$ cat config.mk
export PLATFORM = asap7
export DESIGN_NAME = key_conditioner_flat
export DESIGN_NICKNAME = d
export VERILOG_FILES = /design/src/rtl/key_conditioner_if.sv /design/src/rtl/key_conditioner.sv /design/src/flat_wrapper.sv
export SDC_FILE = /design/constraint.sdc
export NUM_CORES = 1
export LEC_CHECK = 0
export ABC_CLOCK_PERIOD_IN_PS = 370
export BUFFER_PORTS_ARGS = -buffer_cell BUFx2_ASAP7_75t_R
export CORE_AREA = 2 2 17.9 18.1
export CORNER = TC
export CTS_BUF_LIST = BUFx2_ASAP7_75t_R BUFx4_ASAP7_75t_R BUFx8_ASAP7_75t_R
export DETAILED_ROUTE_END_ITERATION = 7
export DIE_AREA = 0 0 19.9 20.1
export GPL_TIMING_DRIVEN = 0
export PLACE_DENSITY = 0.58
export SLEW_MARGIN = 20
export SYNTH_ARGS = -nofsm -noshare
export SYNTH_HDL_FRONTEND = slang
export SYNTH_SLANG_ARGS = --single-unit
$ cat constraint.sdc
# times in ps, capacitances in fF
create_clock -name CLOCK_50 -period 370 [get_ports CLOCK_50]
set_input_delay 74 -clock CLOCK_50 [delete_from_list [all_inputs] [get_ports CLOCK_50]]
set_output_delay 74 -clock CLOCK_50 [all_outputs]
set_load 2 [all_outputs]
$ cat src/rtl/key_conditioner_if.sv
// Pushbutton bundle between the board KEY pins and the conditioned level/pulse outputs.
// The master side drives the raw keys; the slave side is key_conditioner.
interface key_conditioner_if #(
  parameter int NUM_KEYS = 4
);
  logic [NUM_KEYS-1:0] key_n;
  logic [NUM_KEYS-1:0] key_level;
  logic [NUM_KEYS-1:0] key_press;
  logic [NUM_KEYS-1:0] key_release;

  modport master (
    output key_n,
    input  key_level,
    input  key_press,
    input  key_release
  );

  modport slave (
    input  key_n,
    output key_level,
    output key_press,
    output key_release
  );
endinterface

$ cat src/rtl/key_conditioner.sv
// Per-key synchroniser, counter debouncer and registered press/release pulse generator.
// Optional auto-repeat of key_press while held is enabled by defining KEYCOND_REPEAT_EN.
module key_conditioner #(
  parameter int NUM_KEYS        = 4,
  parameter int DEBOUNCE_CYCLES = 500000,
  parameter int CNT_W           = 20,
  parameter int REPEAT_DELAY    = 25000000,
  parameter int REPEAT_PERIOD   = 5000000,
  parameter int RPT_W           = 25
) (
  input  logic            CLOCK_50,
  input  logic            reset,
  key_conditioner_if.slave keys
);

  localparam logic [1:0] ST_IDLE       = 2'd0;
  localparam logic [1:0] ST_PRESS_PEND = 2'd1;
  localparam logic [1:0] ST_PRESSED    = 2'd2;
  localparam logic [1:0] ST_REL_PEND   = 2'd3;

  localparam logic [CNT_W-1:0] CNT_LAST = CNT_W'(DEBOUNCE_CYCLES - 1);
  localparam logic [CNT_W-1:0] CNT_ONE  = CNT_W'(1);

  if (DEBOUNCE_CYCLES < 2 || (DEBOUNCE_CYCLES - 1) >= (1 << CNT_W) ||
      REPEAT_PERIOD < 1 || REPEAT_DELAY < REPEAT_PERIOD ||
      (REPEAT_DELAY - 1) >= (1 << RPT_W)) begin : g_param_check
    $error("key_conditioner: illegal parameter combination");
  end

  logic [NUM_KEYS-1:0] sync1;
  logic [NUM_KEYS-1:0] sync2;
  logic [NUM_KEYS-1:0] s;

  logic [1:0]       state_q [NUM_KEYS];
  logic [1:0]       state_d [NUM_KEYS];
  logic [CNT_W-1:0] cnt_q   [NUM_KEYS];
  logic [CNT_W-1:0] cnt_d   [NUM_KEYS];

  logic [NUM_KEYS-1:0] level_q, level_d;
  logic [NUM_KEYS-1:0] press_q, press_d;
  logic [NUM_KEYS-1:0] rel_q,   rel_d;

`ifdef KEYCOND_REPEAT_EN
  // The reload value makes every later repeat land REPEAT_PERIOD cycles after the previous one.
  localparam logic [RPT_W-1:0] RPT_LAST   = RPT_W'(REPEAT_DELAY - 1);
  localparam logic [RPT_W-1:0] RPT_RELOAD = RPT_W'(REPEAT_DELAY - REPEAT_PERIOD);
  localparam logic [RPT_W-1:0] RPT_ONE    = RPT_W'(1);

  logic [RPT_W-1:0] rpt_q [NUM_KEYS];
  logic [RPT_W-1:0] rpt_d [NUM_KEYS];
`endif

  assign s = ~sync2;

  always_comb begin
    for (int i = 0; i < NUM_KEYS; i++) begin
      state_d[i] = state_q[i];
      cnt_d[i]   = cnt_q[i];
      level_d[i] = level_q[i];
      press_d[i] = 1'b0;
      rel_d[i]   = 1'b0;
`ifdef KEYCOND_REPEAT_EN
      rpt_d[i]   = '0;
`endif
      case (state_q[i])
        ST_IDLE: begin
          if (s[i]) begin
            cnt_d[i]   = CNT_ONE;
            state_d[i] = ST_PRESS_PEND;
          end
        end
        ST_PRESS_PEND: begin
          if (!s[i]) begin
            cnt_d[i]   = '0;
            state_d[i] = ST_IDLE;
          end else if (cnt_q[i] == CNT_LAST) begin
            cnt_d[i]   = '0;
            state_d[i] = ST_PRESSED;
            level_d[i] = 1'b1;
            press_d[i] = 1'b1;
          end else begin
            cnt_d[i]   = cnt_q[i] + CNT_ONE;
          end
        end
        ST_PRESSED: begin
          if (!s[i]) begin
            cnt_d[i]   = CNT_ONE;
            state_d[i] = ST_REL_PEND;
          end else begin
`ifdef KEYCOND_REPEAT_EN
            // Repeat only while the key is solidly held; any release attempt clears it.
            if (rpt_q[i] == RPT_LAST) begin
              rpt_d[i]   = RPT_RELOAD;
              press_d[i] = 1'b1;
            end else begin
              rpt_d[i]   = rpt_q[i] + RPT_ONE;
            end
`endif
          end
        end
        ST_REL_PEND: begin
          if (s[i]) begin
            cnt_d[i]   = '0;
            state_d[i] = ST_PRESSED;
          end else if (cnt_q[i] == CNT_LAST) begin
            cnt_d[i]   = '0;
            state_d[i] = ST_IDLE;
            level_d[i] = 1'b0;
            rel_d[i]   = 1'b1;
          end else begin
            cnt_d[i]   = cnt_q[i] + CNT_ONE;
          end
        end
        default: begin
          cnt_d[i]   = '0;
          state_d[i] = ST_IDLE;
          level_d[i] = 1'b0;
        end
      endcase
    end
  end

  always_ff @(posedge CLOCK_50) begin
    if (reset) begin
      sync1   <= '1;
      sync2   <= '1;
      level_q <= '0;
      press_q <= '0;
      rel_q   <= '0;
      for (int i = 0; i < NUM_KEYS; i++) begin
        state_q[i] <= ST_IDLE;
        cnt_q[i]   <= '0;
`ifdef KEYCOND_REPEAT_EN
        rpt_q[i]   <= '0;
`endif
      end
    end else begin
      sync1   <= keys.key_n;
      sync2   <= sync1;
      level_q <= level_d;
      press_q <= press_d;
      rel_q   <= rel_d;
      for (int i = 0; i < NUM_KEYS; i++) begin
        state_q[i] <= state_d[i];
        cnt_q[i]   <= cnt_d[i];
`ifdef KEYCOND_REPEAT_EN
        rpt_q[i]   <= rpt_d[i];
`endif
      end
    end
  end

  assign keys.key_level   = level_q;
  assign keys.key_press   = press_q;
  assign keys.key_release = rel_q;

endmodule

$ cat src/flat_wrapper.sv
// flat-port wrapper written by rule: the top's interface ports become plain ports
module key_conditioner_flat 
#(
  parameter int NUM_KEYS        = 4,
  parameter int DEBOUNCE_CYCLES = 500000,
  parameter int CNT_W           = 20,
  parameter int REPEAT_DELAY    = 25000000,
  parameter int REPEAT_PERIOD   = 5000000,
  parameter int RPT_W           = 25
)
  (CLOCK_50, reset, keys_key_n, keys_key_level, keys_key_press, keys_key_release);
  key_conditioner_if #(.NUM_KEYS(NUM_KEYS)) keys_i ();
  input  logic CLOCK_50;
  input  logic reset;
  input wire logic [$bits(keys_i.key_n)-1:0] keys_key_n;
  output wire logic [$bits(keys_i.key_level)-1:0] keys_key_level;
  output wire logic [$bits(keys_i.key_press)-1:0] keys_key_press;
  output wire logic [$bits(keys_i.key_release)-1:0] keys_key_release;
  assign keys_i.key_n = keys_key_n;
  assign keys_key_level = keys_i.key_level;
  assign keys_key_press = keys_i.key_press;
  assign keys_key_release = keys_i.key_release;
  key_conditioner #(.NUM_KEYS(NUM_KEYS), .DEBOUNCE_CYCLES(DEBOUNCE_CYCLES), .CNT_W(CNT_W), .REPEAT_DELAY(REPEAT_DELAY), .REPEAT_PERIOD(REPEAT_PERIOD), .RPT_W(RPT_W)) u_core (.CLOCK_50(CLOCK_50), .reset(reset), .keys(keys_i));
endmodule
==> metrics.txt, run 1 <==
Inserted Clock Buffers=9; commonest non-fill, non-tap cell in the layout=DFFHQNx1; final non-filler cell total=745; R2R Setup Slk=43 ps; outcome=finished clean; CP Capture Type=flop; sequential-to-total area share from yosys stat=0.398; Pint=431 uW; TNS Setup=0 ps; CTS Buffer Depth=2; Rel. slew slack=0.756; CP max stage cell=DFFHQNx1; height of the die=20.1 um; die width=19.9 um; CTS tree=built; I/O Buffers=16; final setup vio count=0; Async S/R FF share, synth=0; Worst-Skew Late Latency=72 ps; clk slew on worst S/H paths=32 ps; first-pass GRT wire length=2380 um; Die ar.=400 um2; Comb pwr share=0.096; number of global-route vias before repair=5011; Clock Sinks=108; Finished Cell Area=85.6 um2; ys flop type=DFFHQNx1; critical path's top delay family=simple AND/OR/NAND/NOR gates; Root Driver=BUFx4; r2r endpoint=u_core.cnt_q[0][19]$_SDFFE_PP0P_; fin crit period=327 ps; Synth cell types=36; worst flop-to-flop path startpoint=u_core.cnt_q[0][0]$_SDFFE_PP0P_; GR Overflow Total=0; Placed Cells=729; ratio of cells with drive above 1 in the final layout=0.254; Max Clock Skew=6.77 ps; routed len/inst=1.97 um; worst slew pin tran=78.1 ps; post-DP HPWL=1070 um; core area=252 um2; area delta synth->final=8.22%; Detailed Route Iter0 Violations=127; Final period util=0.884; FF-to-FF path depth=6; drt pass-1 iters=4; slowest stage delay, CP=77 ps; PnR worst setup slack=42.7 ps; antenna cells=0; FF+latch count, synth=108; Worst EP arrival=385 ps; share of power burned in the clock network=0.313; total of max-cap violations=0; Max Freq=3060 MHz; Max Slew Vio Count=0; pin count of the biggest net entering global routing=20; post-cts resize count=0; antenna violation net count after detailed routing=0; P_sw=167 uW; crit path cell chain=OR5x1, OR2x2, BUFx2, OR5x1, XNOR2x2, AND2x2; cell repeated most along the worst path=OR5x1; most frequent cells in the layout=DFFHQNx1 (108), INVx1 (65), NAND2x1 (47); Leakage Power=74.6 nW; row cnt=59; Min-Delay Endpoint=u_core.sync1[2]$_SDFF_PP1_; WHS Path Cells=2; startpoint types=flop; Post-Route WL=1470 um; CTS Hold Bufs=0; Post-DP Area=83.7 um2; # H-tree levels=3; Synthesis Warnings=1; CP required=427 ps; DRC Markers=0; drt via density=7.08; Mapped Avg Cell Area=0.133 um2; WP buf/inv=1; Final Hold Viols=0; syn nets=601; worst slack, placed=47.6 ps; RSZ-0062 raised after global routing=false; CP Max Fanout=10; setup bufs post-CTS=0; Worst Hold Launch=keys_key_n[2]; layout net count=628; Synth Cell Area=79.1 um2; Initial Util=0.314; I/O pins=18; Mapped Cells=595; GP Congestion=0.569; Pwr Density=6990 nW/um2; vias=5271; overall routing resource usage=0.0444; Seq pwr share=0.592; kind of critical path=flop to flop; worst hold path type=input pin to flop; sw frac=0.280; Max VDD drop=2.45 mV
## cells by family (layout without fill, tap and decap cells)
kind of cell           count (synthesis)  after routing  synth area share
AND/OR/NAND/NOR                      265            265             0.319
buffers and inverters                 90            122            0.0612
XOR/XNOR                              21             21            0.0426
flip-flops                           108            108             0.398
AO/OA/AOI/OAI                        111            111             0.179
## worst max path at each step
stage                                               start                                to  cells past startpoint
after global routing      u_core.cnt_q[0][0]$_SDFFE_PP0P_  u_core.cnt_q[0][19]$_SDFFE_PP0P_                      6
after global placement    u_core.cnt_q[0][0]$_SDFFE_PP0P_  u_core.cnt_q[0][19]$_SDFFE_PP0P_                      6
after detailed placement  u_core.cnt_q[0][0]$_SDFFE_PP0P_  u_core.cnt_q[0][19]$_SDFFE_PP0P_                      6
final                     u_core.cnt_q[0][0]$_SDFFE_PP0P_  u_core.cnt_q[0][19]$_SDFFE_PP0P_                      6
after CTS                 u_core.cnt_q[0][0]$_SDFFE_PP0P_  u_core.cnt_q[0][19]$_SDFFE_PP0P_                      6
after floorplan           u_core.cnt_q[0][3]$_SDFFE_PP0P_  u_core.cnt_q[0][19]$_SDFFE_PP0P_                      6
## synth_stat cells (16+ instances only)
cell type,count,area [um2]
AND2x2,19,1.66
AND3x1,40,3.50
AO21x1,25,2.19
BUFx2,21,1.53
DFFHQNx1,108,31.5
INVx1,65,2.84
NAND2x1,47,4.11
NOR2x1,21,1.84
OAI21x1,19,2.22
OR2x2,16,1.40
OR3x1,40,3.50
OR4x1,28,2.86
OR5x1,28,3.27
## through the flow
step / utilization / hold slack [ps] / power, mW
floorplan: - / 45.7 / 0.419
global placement: 0.332 / 46.4 / 0.427
detailed placement: 0.332 / 46.4 / 0.427
CTS: 0.340 / 20.6 / 0.604
global route: 0.340 / 17.5 / 0.616
finish: 0.340 / 23.2 / 0.598
## power by group through the flow
stage | sequential (mW) | clock [mW] | combinational, mW
floorplan | 0.369 | 0 | 0.0496
finish | 0.354 | 0.187 | 0.0573
CTS | 0.354 | 0.192 | 0.0578
global placement | 0.370 | 0 | 0.0570
global route | 0.354 | 0.201 | 0.0604
detailed placement | 0.370 | 0 | 0.0577
## flip-flops by register name, summed over array words and instances (netlist names)
signal                   cells
u_core.cnt_q                80
u_core.keys.key_level        4
u_core.keys.key_press        4
u_core.keys.key_release      4
u_core.state_q               8
u_core.sync1                 4
u_core.sync2                 4
## routing by layer
layer | wire, um | track usage | vias up
M5 | 31 | 0.0137 | 0
M2 | 632 | 0.103 | 2918
M1 | - | - | 2164
M6 | 0 | 0 | 0
M4 | 60 | 0.00794 | 24
M7 | 0 | 0 | -
M3 | 745 | 0.0905 | 165
## worst reg2reg max path, stage by stage (launching register included)
cell and delay (ps):
DFFHQNx1 77, OR5x1 72, OR2x2 33, BUFx2 33, OR5x1 52, XNOR2x2 30
AND2x2 19
## cell type report
cell class	count	area [um2]
Buffer	25	2.00
Timing Repair Buffer	16	1.17
Sequential cell	108	31.5
Inverter	65	2.84
Clock inverter	6	0.904
Clock buffer	10	0.991
Fill cell	1174	166
Tap cell	118	3.44
Multi-Input combinational cell	397	42.7
(Power assumes the default switching activity.)
==> inputs of run 2 (changes only) <==
--- a/config.mk
+++ b/config.mk
@@ -5,7 +5,7 @@
 export SDC_FILE = /design/constraint.sdc
 export NUM_CORES = 1
 export LEC_CHECK = 0
-export ABC_CLOCK_PERIOD_IN_PS = 370
+export ABC_CLOCK_PERIOD_IN_PS = 310
 export BUFFER_PORTS_ARGS = -buffer_cell BUFx2_ASAP7_75t_R
 export CORE_AREA = 2 2 17.9 18.1
 export CORNER = TC
@@ -13,6 +13,7 @@
 export DETAILED_ROUTE_END_ITERATION = 7
 export DIE_AREA = 0 0 19.9 20.1
 export GPL_TIMING_DRIVEN = 0
+export HOLD_SLACK_MARGIN = 12.0
 export PLACE_DENSITY = 0.58
 export SLEW_MARGIN = 20
 export SYNTH_ARGS = -nofsm -noshare
==> constraint.sdc (replaced) <==
# times in ps, capacitances in fF
create_clock -name CLOCK_50 -period 310 [get_ports CLOCK_50]
set_input_delay 62 -clock CLOCK_50 [delete_from_list [all_inputs] [get_ports CLOCK_50]]
set_output_delay 62 -clock CLOCK_50 [all_outputs]
set_load 2 [all_outputs]
==> run 2 against run 1 <==
The run now ends with negative setup slack unresolved. Die area is the same. Clock-buffer cell count did not move. Critical path depth is the same. Combinational power up 39%. Non-clock buffer count up 34. Power is 21% higher. Routed wire length is 2.8% higher. Core utilization up 1.3 points. Clock power up 20%. Worst setup slack got worse by 50 ps. Sequential share of layout area decreased by 1.3 points. Sequential power rose by 19%. Critical endpoint is now u_core.state_q[0][3]$_SDFFE_PP0P_. Largest power group unchanged. Highest routed layer unchanged.
==> metrics.txt, run 2 (synthesis results as in run 1) <==
Pwr Density=8180 nW/um2; antenna cells=0; overall routing resource usage=0.0448; drt pass-1 iters=4; TNS Setup=-7.36 ps; I/O pins=18; GR Overflow Total=0; area delta synth->final=12.2%; first-pass GRT wire length=2400 um; ratio of cells with drive above 1 in the final layout=0.298; Max Slew Vio Count=0; Clock Sinks=108; Worst-Skew Late Latency=71 ps; row cnt=59; die width=19.9 um; CTS Buffer Depth=2; Max VDD drop=2.86 mV; I/O Buffers=16; largest registers=u_core.cnt_q x80, u_core.state_q x8; CTS tree=built; routed len/inst=1.94 um; worst slack, placed=-12.4 ps; startpoint types=flop; Max Freq=3150 MHz; Post-Route WL=1510 um; most frequent cells in the layout=DFFHQNx1 (106), INVx1 (65), NAND2x1 (47); most flop-heavy register=u_core.cnt_q; Die ar.=400 um2; crit path cell chain=OR5x1, OR5x1, BUFx3, OA21x2, OR3x1, OA211x2; Root Driver=BUFx4; WP buf/inv=1; Leakage Power=81.4 nW; final non-filler cell total=779; Final period util=1.02; worst slew pin tran=79.8 ps; RSZ-0062 raised after global routing=true; max FFs per register=80; CP max stage cell=DFFHQNx1; total of max-cap violations=0; # H-tree levels=3; Worst EP arrival=385 ps; PnR worst setup slack=-7.34 ps; post-DP HPWL=1070 um; height of the die=20.1 um; Post-DP Area=83.7 um2; Pwr Total=726 uW; hold slack=28.1 ps; outcome=finished with violations; commonest non-fill, non-tap cell in the layout=DFFHQNx1; critical path's top delay family=simple AND/OR/NAND/NOR gates; Final Hold Viols=0; Max Clock Skew=6.65 ps; CP Max Fanout=6; Finished Cell Area=88.7 um2; Placed Cells=729; Inserted Clock Buffers=9; kind of critical path=flop to flop; final setup vio count=3; DRC Markers=0; Rel. slew slack=0.751; vias=5502; failing checks=negative setup slack; number of global-route vias before repair=5079; Detailed Route Iter0 Violations=133; cell repeated most along the worst path=OR5x1; layout net count=662; GP Congestion=0.569; core area=252 um2; CP Capture Type=flop; clk slew on worst S/H paths=33 ps; antenna violation net count after detailed routing=0; Util after Layout=0.352; CP required=377 ps; pin count of the biggest net entering global routing=20; worst hold path type=input pin to flop; drt via density=7.06; slowest stage delay, CP=74 ps; Initial Util=0.314; fin crit period=317 ps
## run 2: worst register-to-register path: cells and delay by family, from the launching register on
kind / cells / stage delay [ps]
AND/OR/NAND/NOR: 3 / 147
AO/OA/AOI/OAI: 2 / 67
flip-flops: 1 / 74
buffers and inverters: 1 / 28
## run 2: what timing repair did
action | 4_1_cts | 5_1_grt
setup buffers | 8 | 21
hold endpoints to repair | 4 | 0
setup endpoints to repair | 34 | 34
gates resized for setup | 4 | 9
gates cloned | 0 | 1
hold buffers | 4 | 0
pin swaps | 10 | 18
## run 2: worst paths after layout
kind                                    startpoint                                end  depth (start not counted)  slack, ps
hold / removal                       keys_key_n[2]         u_core.sync1[2]$_SDFF_PP1_                          3         28
hold reg to reg         u_core.sync1[1]$_SDFF_PP1_         u_core.sync2[1]$_SDFF_PP1_                          1         41
setup / recovery  u_core.cnt_q[0][20]$_SDFFE_PP0P_  u_core.state_q[0][3]$_SDFFE_PP0P_                          6         -7
setup reg to reg  u_core.cnt_q[0][20]$_SDFFE_PP0P_  u_core.state_q[0][3]$_SDFFE_PP0P_                          6         -7
## run 2: layout make-up
| cell class | instances | area (um2) |
|---|---|---|
| plain buffers | 25 | 2.07 |
| clock buffers | 10 | 0.991 |
| clock inverters | 6 | 0.904 |
| fillers | 1174 | 163 |
| inverters | 65 | 2.84 |
| multi-input cells | 397 | 42.8 |
| flip-flops and latches | 108 | 31.5 |
| well taps | 118 | 3.44 |
| repair buffers | 50 | 4.20 |
## run 2: where the power goes
part / switching (mW) / total [mW] / internal (mW) / leakage, nW
clock network: 0.154 / 0.224 / 0.0700 / 2.04
registers: 0.00562 / 0.422 / 0.417 / 23.8
logic: 0.0435 / 0.0795 / 0.0359 / 55.5
total: 0.203 / 0.726 / 0.523 / 81.4
## run 2: metal layers
metal | up-vias | wire (um) | global-route usage
M5 | 0 | 33 | 0.0139
M4 | 26 | 61 | 0.00745
M6 | 0 | 0 | 0
M3 | 185 | 764 | 0.0911
M2 | 3059 | 651 | 0.104
M1 | 2232 | - | -
M7 | - | 0 | 0
==> inputs of run 3 (changes only) <==
==> constraint.sdc (replaced) <==
# times in ps, capacitances in fF
create_clock -name CLOCK_50 -period 310 [get_ports CLOCK_50]
set_input_delay 31 -clock CLOCK_50 [delete_from_list [all_inputs] [get_ports CLOCK_50]]
set_output_delay 31 -clock CLOCK_50 [all_outputs]
set_load 2 [all_outputs]
==> run 3 against run 2 <==
Routed wire length grew 0.13%. Hold slack got worse by 3.2 ps. Final cell count up 1.2%. Critical path type unchanged. The run still ends with negative setup slack unresolved. First-iteration DRC count increased by 18%. Sequential share of layout area down 0.26 points. Clock power is essentially flat. Largest power group unchanged.
==> metrics.txt, run 3 (synthesis results as in run 1) <==
outcome=finished with violations; failing checks=negative setup slack; filler cell count=1179; final non-filler cell total=788; Worst EP arrival=385 ps; Post-Route WL=1510 um; Detailed Route Iter0 Violations=157; largest registers=u_core.cnt_q x80, u_core.state_q x8; number of global-route vias before repair=5106; antenna cells=0; M4 wire length=59 um; most flop-heavy register=u_core.cnt_q; M3 wire len=764 um; Die ar.=400 um2; DRC Markers=0; Rel. slew slack=0.753; Multi-input gate area=42.8 um2; first-pass GRT wire length=2400 um; hold slack=25.0 ps; fin crit period=317 ps; pin count of the biggest net entering global routing=20; height of the die=20.1 um; CP required=378 ps; Placed Cells=729; Pwr Density=8150 nW/um2; Leakage Power=82.0 nW; worst hold path type=input pin to flop; vias=5528; die width=19.9 um; TNS Setup=-7.01 ps; I/O Buffers=16; I/O pins=18; sequential cell area=31.5 um2; CTS Buffer Depth=2; clk slew on worst S/H paths=33 ps; Final period util=1.02; most frequent cells in the layout=DFFHQNx1 (106), INVx1 (65), BUFx2 (48); FF-to-FF path depth=6; row cnt=59; Max Freq=3150 MHz; Final Hold Viols=0; Root Driver=BUFx4; Initial Util=0.314; area delta synth->final=13.1%; kind of critical path=flop to flop; routed len/inst=1.92 um; ratio of cells with drive above 1 in the final layout=0.307; total of max-cap violations=0; Clock Sinks=108; layout net count=671; Max Clock Skew=6.68 ps; WHS Path Cells=4; worst slew pin tran=79.2 ps; overall routing resource usage=0.0448; PnR worst setup slack=-7.01 ps; GP Congestion=0.569; Max VDD drop=2.86 mV; Max Slew Vio Count=0; Inserted Clock Buffers=9; post-DP HPWL=1070 um; RSZ-0062 raised after global routing=true; Worst-Skew Late Latency=72 ps; drt via density=7.02; DRT M2 WL=655 um; CP Max Fanout=6; core area=252 um2; CTS tree=built; max FFs per register=80; GR Overflow Total=0; # H-tree levels=3; startpoint types=flop; final setup vio count=1; CP Capture Type=flop; drt pass-1 iters=4; commonest non-fill, non-tap cell in the layout=DFFHQNx1; antenna violation net count after detailed routing=0
## run 3: layout make-up
| class | instances | area share |
|---|---|---|
| plain buffers | 25 | 0.0232 |
| clock buffers | 10 | 0.0111 |
| clock inverters | 6 | 0.0101 |
| inverters | 65 | 0.0318 |
| multi-input cells | 397 | 0.478 |
| flip-flops and latches | 108 | 0.353 |
| well taps | 118 | 0.0385 |
| repair buffers | 59 | 0.0543 |
## run 3: final timing paths
kind                                            end                             start  slack [ps]
hold / removal     u_core.cnt_q[0][29]$_SDFFE_PP0P_                             reset          25
hold reg to reg          u_core.sync2[1]$_SDFF_PP1_        u_core.sync1[1]$_SDFF_PP1_          41
setup / recovery  u_core.state_q[0][3]$_SDFFE_PP0P_  u_core.cnt_q[0][20]$_SDFFE_PP0P_          -7
setup reg to reg  u_core.state_q[0][3]$_SDFFE_PP0P_  u_core.cnt_q[0][20]$_SDFFE_PP0P_          -7
## run 3: routing by layer
layer | track usage | share of wire | up-vias
M4 | 0.00745 | 0.039 | 26
M5 | 0.0139 | 0.022 | 0
M6 | 0 | 0 | 0
M2 | 0.104 | 0.43 | 3072
M1 | - | - | 2250
M3 | 0.0912 | 0.50 | 180
M7 | 0 | 0 | -
## run 3: power breakdown
part	total [mW]	internal (mW)	switching, mW
Clock	0.225	0.0700	0.155
Sequential	0.422	0.417	0.00564
Combinational	0.0813	0.0374	0.0439
Total	0.728	0.524	0.204
## run 3: per-stage QoR
| step | power [mW] | instance area (um2) | util | worst slack, ps |
|---|---|---|---|---|
| 3_3_place_gp | 0.509 | 83.7 | 0.332 | -11.7 |
| 6_report | 0.728 | 89.4 | 0.355 | -7.01 |
| 2_1_floorplan | 0.500 | 79.1 | - | 7.00 |
| 5_1_grt | 0.748 | 89.4 | 0.355 | -9.55 |
| 3_5_place_dp | 0.510 | 83.7 | 0.332 | -12.4 |
| 4_1_cts | 0.724 | 87.1 | 0.345 | -9.29 |
## run 3: repair_timing
item	4_1_cts	5_1_grt
setup endpoints to repair	34	34
hold buffers	10	3
setup buffers	8	21
cloned	0	1
endpoints found under the hold margin	7	3
pin swaps	10	18
resized for setup	4	9
## run 3: worst max-delay path, stage by stage, from the launching register on
cell and delay [ps]:
DFFHQNx1 74, OR5x1 55, OR5x1 61, BUFx3 27
OA21x2 32, OR3x1 29, OA211x2 35
